### config.mk
export PLATFORM = ihp-sg13g2
export DESIGN_NAME = pad_share_arbiter
export DESIGN_NICKNAME = d
export VERILOG_FILES = /design/src/rtl/pad_arb_pkg.sv /design/src/rtl/pad_arb_rr_pick.sv /design/src/rtl/pad_share_arbiter.sv
export SDC_FILE = /design/constraint.sdc
export NUM_CORES = 1
export LEC_CHECK = 0
export ABC_AREA = 1
export BUFFER_PORTS_ARGS = -buffer_cell sg13g2_buf_2
export CORE_AREA = 22 22 85 88
export DETAILED_ROUTE_END_ITERATION = 8
export DIE_AREA = 0 0 107 110
export GPL_TIMING_DRIVEN = 1
export MAX_ROUTING_LAYER = Metal4
export PLACE_DENSITY = 0.44
export SLEW_MARGIN = 20
export SYNTH_ARGS = -nofsm -noshare
export SYNTH_HDL_FRONTEND = slang
export SYNTH_SLANG_ARGS = --single-unit
### constraint.sdc
create_clock -name clk_i -period 0.8 [get_ports clk_i]
set_input_delay 0.12 -clock clk_i [delete_from_list [all_inputs] [get_ports clk_i]]
set_output_delay 0.12 -clock clk_i [all_outputs]
set_load 0.03 [all_outputs]
### src/rtl/pad_arb_pkg.sv
// -----------------------------------------------------------------------------
// pad_arb_pkg
// Shared types and width helpers for the pad-sharing arbiter.
//   pad_arb_state_e : arbiter FSM states (IDLE, OWNED, TURN)
//   idx_w()         : width of a requester index for a given requester count
//   cnt_w()         : width of a counter that must hold values 0..max
// -----------------------------------------------------------------------------
package pad_arb_pkg;

    typedef enum logic [1:0] {
        IDLE  = 2'd0,
        OWNED = 2'd1,
        TURN  = 2'd2
    } pad_arb_state_e;

    // Requester index width; never narrower than one bit.
    function automatic int idx_w(input int n);
        return (n > 1) ? $clog2(n) : 1;
    endfunction

    // Width for a counter that has to reach 'max' inclusive.
    function automatic int cnt_w(input int max);
        return (max > 0) ? $clog2(max + 1) : 1;
    endfunction

endpackage

### src/rtl/pad_arb_rr_pick.sv
// -----------------------------------------------------------------------------
// pad_arb_rr_pick
// Combinational round-robin picker. The search starts one past the last
// granted index and wraps modulo NUM_REQ; the first active request wins.
// Ports:
//   i_req        in  NUM_REQ  request vector
//   i_last_grant in  IDX_W    index granted most recently
//   o_winner     out IDX_W    selected requester (0 when no request)
//   o_any_req    out 1        at least one request is active
// -----------------------------------------------------------------------------
module pad_arb_rr_pick
    import pad_arb_pkg::*;
#(
    parameter int NUM_REQ = 2,
    parameter int IDX_W   = idx_w(NUM_REQ)
) (
    input  logic [NUM_REQ-1:0] i_req,
    input  logic [IDX_W-1:0]   i_last_grant,
    output logic [IDX_W-1:0]   o_winner,
    output logic               o_any_req
);

    // One extra bit: last_grant + offset can reach 2*NUM_REQ-1 before wrapping.
    logic [IDX_W:0] w_cand;
    logic           w_found;

    always_comb begin
        o_winner = '0;
        w_found  = 1'b0;
        w_cand   = '0;
        // Offsets 1..NUM_REQ: the last winner is visited last, so it only
        // wins again when nobody else is asking.
        for (int i = 1; i <= NUM_REQ; i++) begin
            w_cand = {1'b0, i_last_grant} + (IDX_W + 1)'(i);
            if (w_cand >= (IDX_W + 1)'(NUM_REQ)) begin
                w_cand = w_cand - (IDX_W + 1)'(NUM_REQ);
            end
            if (!w_found && i_req[w_cand[IDX_W-1:0]]) begin
                o_winner = w_cand[IDX_W-1:0];
                w_found  = 1'b1;
            end
        end
    end

    assign o_any_req = |i_req;

endmodule

### src/rtl/pad_share_arbiter.sv
// -----------------------------------------------------------------------------
// pad_share_arbiter
// Time-multiplexes one group of pads between NUM_REQ peripherals using a
// req/gnt handshake, round-robin ownership and a tristated turnaround gap of
// TURNAROUND+1 cycles between owners so two drivers never overlap.
// Optional build macro: PAD_ARB_PREEMPT_EN -- adds a hold counter that takes
// the pads away from an owner after HOLD_LIMIT cycles when someone else waits.
// Ports:
//   clk_i     in  1                  clock
//   rst_ni    in  1                  asynchronous active-low reset
//   req_i     in  NUM_REQ            requests (level, held while wanted)
//   gnt_o     out NUM_REQ            grant, one-hot or zero
//   out_i     in  NUM_REQ x NUM_PADS per-requester pad output data
//   oe_i      in  NUM_REQ x NUM_PADS per-requester pad output enables
//   in_o      out NUM_REQ x NUM_PADS pad input values returned per requester
//   pad_out_o out NUM_PADS           data to IO buffers
//   pad_oe_o  out NUM_PADS           enables to IO buffers (1 = drive)
//   pad_in_i  in  NUM_PADS           data from IO buffers
//   busy_o    out 1                  FSM not in IDLE
//   owner_o   out $clog2(NUM_REQ)    current owner index
// -----------------------------------------------------------------------------
module pad_share_arbiter
    import pad_arb_pkg::*;
#(
    parameter int                  NUM_REQ    = 2,
    parameter int                  NUM_PADS   = 2,
    parameter int                  TURNAROUND = 2,
    parameter int                  HOLD_LIMIT = 1024,
    parameter logic [NUM_PADS-1:0] IDLE_IN    = '1
) (
    input  logic                               clk_i,
    input  logic                               rst_ni,
    input  logic [NUM_REQ-1:0]                 req_i,
    output logic [NUM_REQ-1:0]                 gnt_o,
    input  logic [NUM_REQ-1:0][NUM_PADS-1:0]   out_i,
    input  logic [NUM_REQ-1:0][NUM_PADS-1:0]   oe_i,
    output logic [NUM_REQ-1:0][NUM_PADS-1:0]   in_o,
    output logic [NUM_PADS-1:0]                pad_out_o,
    output logic [NUM_PADS-1:0]                pad_oe_o,
    input  logic [NUM_PADS-1:0]                pad_in_i,
    output logic                               busy_o,
    output logic [idx_w(NUM_REQ)-1:0]          owner_o
);

    localparam int OWN_W  = idx_w(NUM_REQ);
    localparam int TURN_W = cnt_w(TURNAROUND);
    localparam logic [NUM_REQ-1:0] GNT_ONE = NUM_REQ'(1);

    pad_arb_state_e      r_state;
    logic [NUM_REQ-1:0]  r_gnt;
    logic [OWN_W-1:0]    r_owner;
    logic [OWN_W-1:0]    r_last_grant;
    logic [TURN_W-1:0]   r_turn_cnt;
    logic                r_busy;

    logic [OWN_W-1:0]    w_winner;
    logic                w_any_req;
    logic                w_release;
    logic                w_preempt;

    // Single picker shared by the IDLE and end-of-TURN decisions.
    pad_arb_rr_pick #(
        .NUM_REQ (NUM_REQ),
        .IDX_W   (OWN_W)
    ) u_rr_pick (
        .i_req        (req_i),
        .i_last_grant (r_last_grant),
        .o_winner     (w_winner),
        .o_any_req    (w_any_req)
    );

    assign w_release = !req_i[r_owner];

`ifdef PAD_ARB_PREEMPT_EN
    localparam int HOLD_W = cnt_w(HOLD_LIMIT);

    logic [HOLD_W-1:0] r_hold_cnt;
    logic              w_hold_expired;
    logic              w_other_req;

    // Counter sits at zero outside OWNED, so every entry to OWNED starts
    // from zero; it saturates so a lone owner keeps the expired flag set.
    always_ff @(posedge clk_i or negedge rst_ni) begin
        if (!rst_ni) begin
            r_hold_cnt <= '0;
        end else if (r_state != OWNED) begin
            r_hold_cnt <= '0;
        end else if (r_hold_cnt != HOLD_W'(HOLD_LIMIT)) begin
            r_hold_cnt <= r_hold_cnt + HOLD_W'(1);
        end
    end

    // The edge being decided is the HOLD_LIMIT-th owned edge when the
    // counter already shows HOLD_LIMIT-1.
    assign w_hold_expired = (r_hold_cnt >= HOLD_W'(HOLD_LIMIT - 1));
    assign w_other_req    = |(req_i & ~r_gnt);
    assign w_preempt      = w_hold_expired && w_other_req;
`else
    assign w_preempt = 1'b0;
`endif

    always_ff @(posedge clk_i or negedge rst_ni) begin
        if (!rst_ni) begin
            r_state      <= IDLE;
            r_gnt        <= '0;
            r_owner      <= '0;
            r_last_grant <= OWN_W'(NUM_REQ - 1);
            r_turn_cnt   <= '0;
            r_busy       <= 1'b0;
        end else begin
            case (r_state)
                IDLE: begin
                    if (w_any_req) begin
                        r_state      <= OWNED;
                        r_gnt        <= GNT_ONE << w_winner;
                        r_owner      <= w_winner;
                        r_last_grant <= w_winner;
                        r_busy       <= 1'b1;
                    end
                end
                OWNED: begin
                    // Release and preemption share one exit path and timing.
                    if (w_release || w_preempt) begin
                        r_state    <= TURN;
                        r_gnt      <= '0;
                        r_turn_cnt <= '0;
                    end
                end
                TURN: begin
                    // TURN spans TURNAROUND+1 cycles including the release
                    // cycle's edge, giving the exact oe-low gap between owners.
                    if (r_turn_cnt == TURN_W'(TURNAROUND)) begin
                        r_turn_cnt <= '0;
                        if (w_any_req) begin
                            r_state      <= OWNED;
                            r_gnt        <= GNT_ONE << w_winner;
                            r_owner      <= w_winner;
                            r_last_grant <= w_winner;
                        end else begin
                            r_state <= IDLE;
                            r_busy  <= 1'b0;
                        end
                    end else begin
                        r_turn_cnt <= r_turn_cnt + TURN_W'(1);
                    end
                end
                default: begin
                    r_state <= IDLE;
                    r_gnt   <= '0;
                    r_busy  <= 1'b0;
                end
            endcase
        end
    end

    // Pad mux follows the registered owner; outside OWNED the pads are
    // released so reset and turnaround force all enables low.
    always_comb begin
        pad_out_o = '0;
        pad_oe_o  = '0;
        if (r_state == OWNED) begin
            pad_out_o = out_i[r_owner];
            pad_oe_o  = oe_i[r_owner];
        end
    end

    genvar gi;
    generate
        for (gi = 0; gi < NUM_REQ; gi++) begin : g_in_ret
            assign in_o[gi] = r_gnt[gi] ? pad_in_i : IDLE_IN;
        end
    endgenerate

    assign gnt_o   = r_gnt;
    assign owner_o = r_owner;
    assign busy_o  = r_busy;

endmodule
=== Yosys cells after proc, flatten, opt, wreduce, memory -nomap -nowiden ===
Cells that the tools add are included.

* Add/sub/neg operators: 5
* Magnitude comparators: 5
* Eq/ne operators: 7
* Shift-type cells: 1
* Multiplexer cells: 40
* Bitwise gates (word level): 1
* Reduce and logical (&&, ||, !) cells: 11

{| class="wikitable"
|+ Operator list
! operator !! count
|-
| $mux 2 || 15
|-
| $mux 1 || 19
|-
| $pmux 2 s3 || 2
|-
| $lt 1x2->1 const B || 3
|-
| $ne 2x2->1 const B || 3
|-
| $reduce_and 2->1 || 3
|-
| $eq 2x2->1 const B || 2
|-
| $ge 2x2->1 const B || 2
|-
| $pmux 1 s2 || 2
|-
| $pmux 2 s2 || 1
|-
| $reduce_and 4->1 || 1
|-
| $reduce_bool 2->1 || 2
|-
| $pmux 1 s3 || 1
|-
| $reduce_and 3->1 || 1
|-
| $add 1x1->2 const B || 1
|-
| $add 1x2->2 const B || 1
|-
| $add 2x1->2 const B || 1
|-
| $eq 2x1->1 const B || 1
|-
| $logic_not 2->1 || 1
|-
| $ne 2x1->1 const B || 1
|-
| $reduce_or 2->1 || 1
|-
| $shl 1x1->2 const A || 1
|-
| $sub 1x1->1 const B || 2
|-
| $logic_and 1x1->1 || 1
|-
| 2 further kinds || 2
|}

* Register bits after elaboration: 9
* Bits of input ports: 14
* Output and inout bits: 12
* Logic and storage cells: 76

=== Longest topological paths before layout ===
Gate-level depths: netlist (run 1).

* Word-level depth: 13
* Mapped depth: 7
* Mapped depth without buffers: 7

=== Hierarchy ===
A second synthesis (run 1) with hierarchy kept.

* Cell total of the unflattened synthesis: 79
* Area total of the unflattened synthesis: 990.7 um^2

{| class="wikitable"
|+ By module, submodules not included
! module !! times used !! cells an instance !! area an instance (um^2) !! sequential area each (um^2)
|-
| pad_share_arbiter || 1 || 76 || 956.2 || 440.9
|-
| pad_arb_rr_pick || 1 || 3 || 34.5 || 0.0
|}

=== Least setup slack after synthesis (run 1) ===
No wires, ideal clock.

* Path kind: reg-to-reg
* From: reg r_owner (netlist: owner_o)
* To: reg r_gnt[0] (netlist: gnt_o[0])
* Arrival time: 0.662 ns
* Data required time: 0.680 ns
* Setup slack: 0.018 ns
* Stages on the path, launching flop included: 8
* Path buffers: 0
* Period minus slack after synthesis: 0.782 ns
* Path through: dfrbpq_1 -> inv_2 -> nand2_1 -> nand2_1 -> nand2_1 -> nand2_1 -> nand2_1 -> nand2_1

* Longest elaborated chain between the ends: 4

{| class="wikitable"
|+ RTL lines
! element !! line !! text
|-
| start: declaration || pad_share_arbiter.sv:51 || <nowiki>logic [OWN_W-1:0] r_owner;</nowiki>
|-
| start signal: assignment || pad_share_arbiter.sv:116 || <nowiki>r_owner <= w_winner;</nowiki>
|-
| start signal: assignment || pad_share_arbiter.sv:137 || <nowiki>r_owner <= w_winner;</nowiki>
|-
| $mux 1 (implied by the code) (2 in a row) || pad_share_arbiter.sv:72 || <nowiki>assign w_release = !req_i[r_owner];</nowiki>
|-
| $ne 2x2->1 (no line) || n/a ||
|-
| $reduce_and 2->1 (no line) || n/a ||
|-
| end signal: assignment || pad_share_arbiter.sv:115 || <nowiki>r_gnt <= GNT_ONE << w_winner;</nowiki>
|-
| end signal: assignment || pad_share_arbiter.sv:136 || <nowiki>r_gnt <= GNT_ONE << w_winner;</nowiki>
|-
| end: declaration || pad_share_arbiter.sv:50 || <nowiki>logic [NUM_REQ-1:0] r_gnt;</nowiki>
|}

No other way between the ends. The select of a mux whose other input is x is not followed.
A chain may end at the register's enable or synchronous reset.

=== Worst setup path after layout (run 1) ===
* From: reg r_state[0]
* To: reg r_owner (netlist: owner_o)

* Longest elaborated chain between the ends: 3

{| class="wikitable"
|+ RTL lines
! element !! line !! text
|-
| start: declaration || pad_share_arbiter.sv:49 || <nowiki>pad_arb_state_e r_state;</nowiki>
|-
| start signal: assignment || pad_share_arbiter.sv:104 || <nowiki>r_state <= IDLE;</nowiki>
|-
| start signal: assignment || pad_share_arbiter.sv:114 || <nowiki>r_state <= OWNED;</nowiki>
|-
| start signal: assignment || pad_share_arbiter.sv:124 || <nowiki>r_state <= TURN;</nowiki>
|-
| $eq 2x2->1 / $logic_not 2->1 (equally long branches) || pad_share_arbiter.sv:111 || <nowiki>case (r_state)</nowiki>
|-
| $ne 2x2->1 (no line) / $reduce_bool 2->1 (equally long branches) || n/a ||
|-
| $reduce_and 2->1 (no line) || n/a ||
|}

Parallel ways exist; a longest one is shown, timed or not.

==> metrics.txt, run 1 <==
outcome=finished with violations; violated checks=setup timing; post-synthesis xor/xnor area fraction=0%; Yosys cell types=12; DR top layer=Metal3; Relative slew margins=94.5%; total nets after synthesis=90; fmax=1.07 GHz; Initial Utilization=approximately a quarter; Post-DRT Antenna Nets=0; Clk pin slew, worst setup/hold paths=0.06 ns; Well Taps=0; FF+latch count, synth=9; post-synthesis compound-gate area fraction=13.0%; # IOs=26; unrepaired setup endpoints after global routing=true; Antenna Cells=0; post-synthesis sequential area ratio=45.1%; Arr. time, crit path=0.98 ns; Post-DP HPWL=about 1.9 mm; P per Cell Area=1730 nW/um^2; Port Buffers=25; max-fanout violation count=0; DRT Wirelength=2.31 mm; Root Buffer=buf_2; Die ar.=11800 sq um; Max clock buf depth=2; final hold vios=0; gpl congestion=around 0.55; core area=4040 sq um; TritonCTS clock tree=done; cts bufs inserted=3; synth warn=1; most frequent cells in the layout=buf_2, nand2_1, inv_1, o21ai_1, buf_1; Leak=172 nW; multiplexer area fraction after synthesis=0%; Metal2 WL=roughly 1.6 mm; Final Max Tran Viols=0; GR Overflow Total=0; vias in the first global route=around 570; crit-path max FO=5; routed vias/inst=4.79; HP Class=input port to async pin; CP endpoint kind=flip-flop; initial antenna violation count=0; P&R area growth vs syn=39.5%; global-route wire length before repair=3.42 mm; slew at the pin with the worst max-slew slack=0.137 ns; share of post-route cells with drive strength above 1=39.3%; drt wl/cell=19.8 um; minimum clock period=0.937 ns; Placement Cell Area=1250 sq um; CP Launch Type=flip-flop; DRT Pass-1 Iters=4; clock latency at the later pin of the worst-skew pair=0.16 ns; DR DRC count=0; fraction of the mapped netlist area in simple logic gates=roughly a third; syn_area_per_cell=12.9 sq um; Die W=107 um; largest net degree at the start of global routing=8; worst r2r path cells=7; Row Count=17; non-filler cells, final=117; Metal3 routed WL=701 um; Final period util=117%; Crit Path Class=flip-flop to flip-flop; TritonCTS Sinks=9; gr usage total=3.86%; Data required, critical path=0.84 ns; WL Metal4=0 um; Final #Nets=132; Die Span Y=110 um; Initial DRC Count=24; final instance area=1360 sq um; VDD IR-drop max=approximately 6700 uV; largest family of logic cells by synthesized area=simple AND/OR/NAND/NOR gates; most common cell after layout, fill and taps aside=buf_2; Post-Syn Area=between 900 and 1000 sq um; Max-Cap Viols=0; total number of vias=561; Max Clock Skew=0.00368 ns; setup violators final=13; Placed Cells=107; Total Power=2.36 mW; CTS H-Tree Depth=1; Mapped Cells=76; CTS Hold Bufs=0; Worst R2R Setup Slack=-0.14 ns; fin worst setup slack=-0.137 ns
==> path summary, 6_finish.rpt <==
check	start	to
max in group asynchronous	rst_ni	owner_o
worst max register to register	r_state[0]	owner_o
min in group clk_i	req_i[1]	gnt_o[0]
worst min-delay path	rst_ni	gnt_o[0]
worst min register to register	busy_o	busy_o
worst max-delay path	r_state[0]	owner_o
==> area by class of cell <==
type	instances	area (sq um)
Sequential cell	9	443
Fill cell	283	2680
Multi-Input combinational cell	53	464
Clock buffer	3	27.2
Timing Repair Buffer	37	332
Clock inverter	1	5.44
Inverter	14	92.5
==> cells by family (layout without fill, tap and decap cells) <==
| group | after synthesis | after routing |
|---|---|---|
| AND/OR/NAND/NOR | 39 | 39 |
| AO/OA/AOI/OAI | 14 | 14 |
| buffers and inverters | 14 | 55 |
| flip-flops | 9 | 9 |
==> per-layer routing <==
layer   vias up  global-route usage [%]
Metal4        0                       0
Metal2      239                    8.01
Metal3        0                    3.63
Metal5        -                       -
Metal1      322                       -
==> repair_timing <==
item	CTS	global route
setup endpoints to repair	6	12
resized for setup	1	9
pin swaps	3	5
setup buffers	3	4
==> where the power goes <==
group          total [mW]  internal (mW)  switching (mW)
registers            1.03          0.917           0.114
logic                1.14          0.454           0.684
clock network       0.187         0.0785           0.108
==> registers in the layout, summed over array words and instances (netlist names) <==
name / count
r_last_grant: 1
gnt_o: 2
r_state: 2
busy_o: 1
owner_o: 1
r_turn_cnt: 2
==> through the flow <==
stage | setup TNS (ns) | setup slack, ns | utilization, % | hold slack [ns]
global placement | 0 | 0.0188 | 30.9 | 0.274
CTS | -0.711 | -0.129 | 32.1 | 0.204
floorplan | 0 | 0.0177 | - | 0.217
global route | -2.02 | -0.197 | 33.8 | 0.197
detailed placement | -0.00224 | -0.00224 | 30.9 | 0.279
finish | -1.21 | -0.137 | 33.8 | 0.200
==> Yosys cell counts <==
master	number	area share [%]
nand2b_2	1	1.5
nor2_2	3	3.3
a21oi_1	4	3.7
inv_1	12	6.7
nand2_2	3	3.3
dfrbpq_1	9	45
nand3_1	4	3.7
nand2_1	20	15
nor2_1	8	5.9
inv_2	1	0.74
inv_8	1	1.9
o21ai_1	10	9.3
==> worst max-delay path: stages (launching register included) <==
cell      delay, ns
dfrbpq_2       0.22
inv_8          0.03
buf_1          0.09
buf_8          0.08
nand2_2        0.06
nor2_2         0.14
nor2_2         0.10
o21ai_1        0.09
Power figures use the tool's default switching activity.
==> run 2, diff against run 1 <==
--- a/config.mk
+++ b/config.mk
@@ -13,6 +13,7 @@
 export GPL_TIMING_DRIVEN = 1
 export MAX_ROUTING_LAYER = Metal4
 export PLACE_DENSITY = 0.44
+export SETUP_SLACK_MARGIN = 0.15
 export SLEW_MARGIN = 20
 export SYNTH_ARGS = -nofsm -noshare
 export SYNTH_HDL_FRONTEND = slang
==> run 2 against run 1 <==
The run still ends with setup timing unresolved. Clock-buffer cell count did not move. Power grew 11%. Combinational power up 19%. Non-clock buffer count shrank 3. Via count fell by 4.1%. Flip-flop and latch count stayed put. Critical endpoint is now pad_out_o[0]. Largest power group unchanged. Highest routed layer is now Metal4.
==> metrics.txt, run 2 (synthesized netlist as in run 1, its figures left out) <==
outcome=finished with violations; violated checks=setup timing; Max Clock Skew=0.00230 ns (-0.00139 ns); Post-DP HPWL=1.83 mm (-2.8%); unrepaired setup endpoints after global routing=true; minimum clock period=0.910 ns (-0.0267 ns); CTS H-Tree Depth=1 (unchanged); DRT Wirelength=2.35 mm (+1.7%); P per Cell Area=1730 nW/um^2 (+0.39%); final hold vios=0 (unchanged); register share of total power=40.9% (-2.9 points); Die ar.=11800 sq um (unchanged); Placement Cell Area=1260 sq um (+1.0%); Antenna Cells=0 (unchanged); Placed Cells=104 (-2.8%); gr usage total=3.88% (+0.025 points); TritonCTS Sinks=9 (unchanged); Gate power share=52.2% (+3.9 points); drt wl/cell=20.6 um (+4.4%); Cell Int Power=1.64 mW (+13%); CP endpoint kind=output port; Leak=167 nW (-3.3%); fin worst setup slack=-0.110 ns (+0.0267 ns); Relative slew margins=94.8% (+0.28 points); HP Class=input port to async pin; Initial Utilization=24.2% (unchanged); Final Max Tran Viols=0 (unchanged); GR Overflow Total=0 (unchanged); Well Taps=0 (unchanged); Initial DRC Count=21 (-13%); Final #Nets=129 (-2.3%); setup violators final=12 (-1); Clk pin slew, worst setup/hold paths=0.06 ns (about the same); largest net degree at the start of global routing=9 (+1); fmax=1.10 GHz (+2.9%); total number of vias=538 (-4.1%); TritonCTS clock tree=done; CP Launch Type=flip-flop; Final period util=114% (-3.3 points); gpl congestion=0.689 (+25%); initial antenna violation count=0 (unchanged); Root Buffer=buf_2; CTS Hold Bufs=0 (unchanged); P_sw=976 uW (+7.6%); share of post-route cells with drive strength above 1=52.6% (+13 points); Max-Cap Viols=0 (unchanged); Die Span Y=110 um (unchanged); hold slack=0.124 ns (-0.0762 ns); # IOs=26 (unchanged); most frequent cells in the layout=buf_2, nand2_2, inv_1, o21ai_1, nand2_1; Max clock buf depth=2 (unchanged); VDD IR-drop max=11000 uV (+64%); Port Buffers=25 (unchanged); Arr. time, crit path=0.79 ns (-0.19 ns); non-filler cells, final=114 (-2.6%); max-fanout violation count=0 (unchanged); Post-DRT Antenna Nets=0 (unchanged); Sw Share=37.3% (-1.1 points); slew at the pin with the worst max-slew slack=0.130 ns (-0.00712 ns); Crit Path Class=flip-flop to output port; Data required, critical path=0.68 ns (-0.16 ns); global-route wire length before repair=3.54 mm (+3.4%); DR DRC count=0 (unchanged); Row Count=17 (unchanged); core area=4040 sq um (unchanged); Die W=107 um (unchanged); Clk network pwr share=6.9% (-1.0 points); cts bufs inserted=3 (unchanged); DRT Pass-1 Iters=2 (-2); vias in the first global route=572 (+1.1%); most common cell after layout, fill and taps aside=buf_2; final instance area=1510 sq um (+11%); clock latency at the later pin of the worst-skew pair=0.16 ns (about the same); crit-path max FO=5 (unchanged); P&R area growth vs syn=54.2%; routed vias/inst=4.72 (-1.6%)
run 2: critical path, cell delays in order (launching register included):
cell and delay, ns:
dfrbpq_2 0.23, inv_8 0.03, nor2_2 0.10, o21ai_1 0.08
a21oi_2 0.09, buf_8 0.10
run 2: timing repair:
action / in CTS / in global routing
gates resized for setup: 15 / 15
pin swaps: 2 / 11
setup buffers: 3 / 3
setup endpoints to repair: 19 / 19
run 2: layer usage:
metal   track usage, %  wire [um]  vias up  share of wire [%]
Metal5               -          0        -                  0
Metal1               -          -      317                  -
Metal2            6.50       1170      219                 50
Metal4               0          2        0              0.085
Metal3            4.87       1180        2                 50
run 2: through the flow:
| step | util [%] | setup TNS (ns) | power [mW] | worst slack [ns] |
|---|---|---|---|---|
| after global routing | 37.3 | -1.40 | 2.77 | -0.163 |
| final | 37.3 | -0.750 | 2.61 | -0.110 |
| after CTS | 35.1 | -0.787 | 2.47 | -0.100 |
| after global placement | 31.2 | 0 | 2.05 | 0.0364 |
| after detailed placement | 31.2 | 0 | 2.05 | 0.0259 |
| after floorplan | - | 0 | 1.73 | 0.112 |
run 2: path summary, 6_finish.rpt:
| kind | from | to | slack (ns) | depth (start not counted) |
|---|---|---|---|---|
| worst min-delay path | rst_ni | owner_o | 0.12 | 1 |
| worst min register to register | busy_o | busy_o | 0.29 | 2 |
| max in group asynchronous | rst_ni | gnt_o[1] | 0.48 | 2 |
| worst max-delay path | r_state[0] | pad_out_o[0] | -0.11 | 5 |
| min in group clk_i | req_i[1] | gnt_o[0] | 0.23 | 4 |
| worst max register to register | r_state[0] | r_turn_cnt[0] | -0.08 | 7 |
run 2: area by class of cell:
type,count,area (sq um)
Clock buffer,3,27.2
Clock inverter,1,5.44
Fill cell,276,2530
Inverter,14,94.3
Multi-Input combinational cell,53,515
Sequential cell,9,446
Timing Repair Buffer,34,419
run 2: power by group through the flow:
stage | clock network [mW] | logic, mW | registers, mW
floorplan | 0 | 0.602 | 1.13
global placement | 0 | 0.992 | 1.06
detailed placement | 0 | 0.990 | 1.06
CTS | 0.186 | 1.22 | 1.06
global route | 0.197 | 1.49 | 1.09
finish | 0.180 | 1.36 | 1.07
==> run 3, diff against run 2 <==
--- a/config.mk
+++ b/config.mk
@@ -13,6 +13,7 @@
 export GPL_TIMING_DRIVEN = 1
 export MAX_ROUTING_LAYER = Metal4
 export PLACE_DENSITY = 0.44
+export RECOVER_POWER = 25
 export SETUP_SLACK_MARGIN = 0.15
 export SLEW_MARGIN = 20
 export SYNTH_ARGS = -nofsm -noshare
==> run 3 against run 2 <==
The flow still finishes with violations (setup timing). Sequential power about the same. Via count increased by 0.19%. Largest power group unchanged. Largest cell class unchanged. Highest routed layer unchanged. Final cell count unchanged.
==> metrics.txt, run 3 (synthesized netlist as in run 1, its figures left out) <==
cts bufs inserted=3 (unchanged); Die W=107 um (unchanged); P per Cell Area=1740 nW/um^2 (+0.16%); CP Launch Type=flip-flop; total number of vias=539 (+0.19%); TritonCTS clock tree=done; Max clock buf depth=2 (unchanged); initial antenna violation count=0 (unchanged); share of post-route cells with drive strength above 1=50.9% (-1.8 points); Final Max Tran Viols=0 (unchanged); CP endpoint kind=output port; Die ar.=11800 sq um (unchanged); Final #Nets=129 (unchanged); Port Buffers=25 (unchanged); HP Class=input port to async pin; Max-Cap Viols=0 (unchanged); most common cell after layout, fill and taps aside=buf_2; P&R area growth vs syn=53.8%; CTS H-Tree Depth=1 (unchanged); Data required, critical path=0.68 ns (about the same); dpl ws=0.0259 ns (unchanged); outcome=finished with violations; GR Overflow Total=0 (unchanged); Fin Setup TNS=-0.729 ns (+0.0209 ns); Post-DP HPWL=1.83 mm (unchanged); # IOs=26 (unchanged); CP startpoint=r_state[0]; Arr. time, crit path=0.79 ns (about the same); max-fanout violation count=0 (unchanged); minimum clock period=0.907 ns (-0.00324 ns); Final period util=113% (-0.41 points); reg-to-reg critical path startpoint=r_state[0]; TritonCTS Sinks=9 (unchanged); Well Taps=0 (unchanged); Row Count=17 (unchanged); drt wl/cell=20.6 um (about the same); VDD IR-drop max=11000 uV (-0.28%); setup violators final=12 (unchanged); Post-DRT Antenna Nets=0 (unchanged); Max Clock Skew=0.00431 ns (+0.00202 ns); most frequent cells in the layout=buf_2, nand2_2, inv_1, o21ai_1, nand2_1; Root Buffer=buf_2; CP cell instances=inv_8, nor2_2, o21ai_1, a21oi_2, buf_8; Total Power=2.61 mW (about the same); unrepaired setup endpoints after global routing=true; violated checks=setup timing; DRT Wirelength=2.35 mm (about the same); fill count=276 (unchanged); crit-path max FO=5 (unchanged); Relative slew margins=90.5% (-4.3 points); Metal2 WL=1.16 mm (-1.0%); WL Metal4=2 um (unchanged); utilization after layout=37.2% (-0.090 points); slew at the pin with the worst max-slew slack=0.238 ns (+0.108 ns); clock latency at the later pin of the worst-skew pair=0.16 ns (about the same); gpl congestion=0.689 (unchanged); DR DRC count=0 (unchanged); crit path buf inv count=2 (unchanged); Crit Path Class=flip-flop to output port; fmax=1.10 GHz (+0.36%); routed vias/inst=4.73 (+0.19%); Antenna Cells=0 (unchanged); Leak=167 nW (+0.15%); area occupied by multi-input gates=515 sq um (unchanged); Clk pin slew, worst setup/hold paths=0.05 ns (about the same); DRT Pass-1 Iters=2 (unchanged); final hold vios=0 (unchanged); final instance area=1500 sq um (-0.24%); Worst path slowest cell=dfrbpq_2; Initial Utilization=24.2% (unchanged); vias in the first global route=572 (unchanged); max incr delay on CP=0.23 ns (about the same); global-route wire length before repair=3.54 mm (unchanged); core area=4040 sq um (unchanged); Metal3 routed WL=1.19 mm (+0.85%); register area=446 sq um (unchanged); Initial DRC Count=36 (+71%); critical path's top delay family=flip-flops; fin worst setup slack=-0.107 ns (+0.00324 ns); Die Span Y=110 um (unchanged); largest net degree at the start of global routing=9 (unchanged); Placement Cell Area=1260 sq um (unchanged); gr usage total=3.88% (unchanged)
[run 3: cell count changes in the layout (fill, tap and decap cells not counted)]
cell   delta
buf_1     +2
buf_2     -2
[run 3: layout make-up]
class / count / share of cell area [%]
Timing Repair Buffer: 34 / 27.6
Inverter: 14 / 6.27
Sequential cell: 9 / 29.7
Clock inverter: 1 / 0.362
Clock buffer: 3 / 1.81
Multi-Input combinational cell: 53 / 34.3
[run 3: metrics by stage]
stage	cells	hold WS (ns)
after detailed placement	104	0.279
after CTS	111	0.123
after global placement	104	0.275
after global routing	114	0.132
final	114	0.138
after floorplan	76	0.217
[run 3: per-layer routing]
metal	part of all wire [%]	global-route usage (%)	up-vias
Metal1	-	-	317
Metal2	49	6.50	220
Metal3	50	4.87	2
Metal4	0.085	0	0
Metal5	0	-	-
[run 3: final timing paths]
kind                                 end  slack, ns  cells after the start
min in group clk_i              gnt_o[0]       0.23                      4
max in group asynchronous       gnt_o[1]       0.36                      2
max                         pad_out_o[0]      -0.11                      5
min reg2reg                       busy_o       0.29                      2
min                              owner_o       0.14                      1
max reg2reg                r_turn_cnt[0]      -0.08                      7
[run 3: repair_timing]
action	4_1_cts	5_1_grt
setup buffers	3	3
endpoints found under the setup margin	19	19
pin swaps	2	11
hold buffers	0	0
resized for setup	15	15
[run 3: power breakdown]
group          internal [mW]  switching (mW)  total [mW]
Sequential             0.927           0.143        1.07
Clock                 0.0783          0.0994       0.178
Combinational          0.633           0.732        1.36
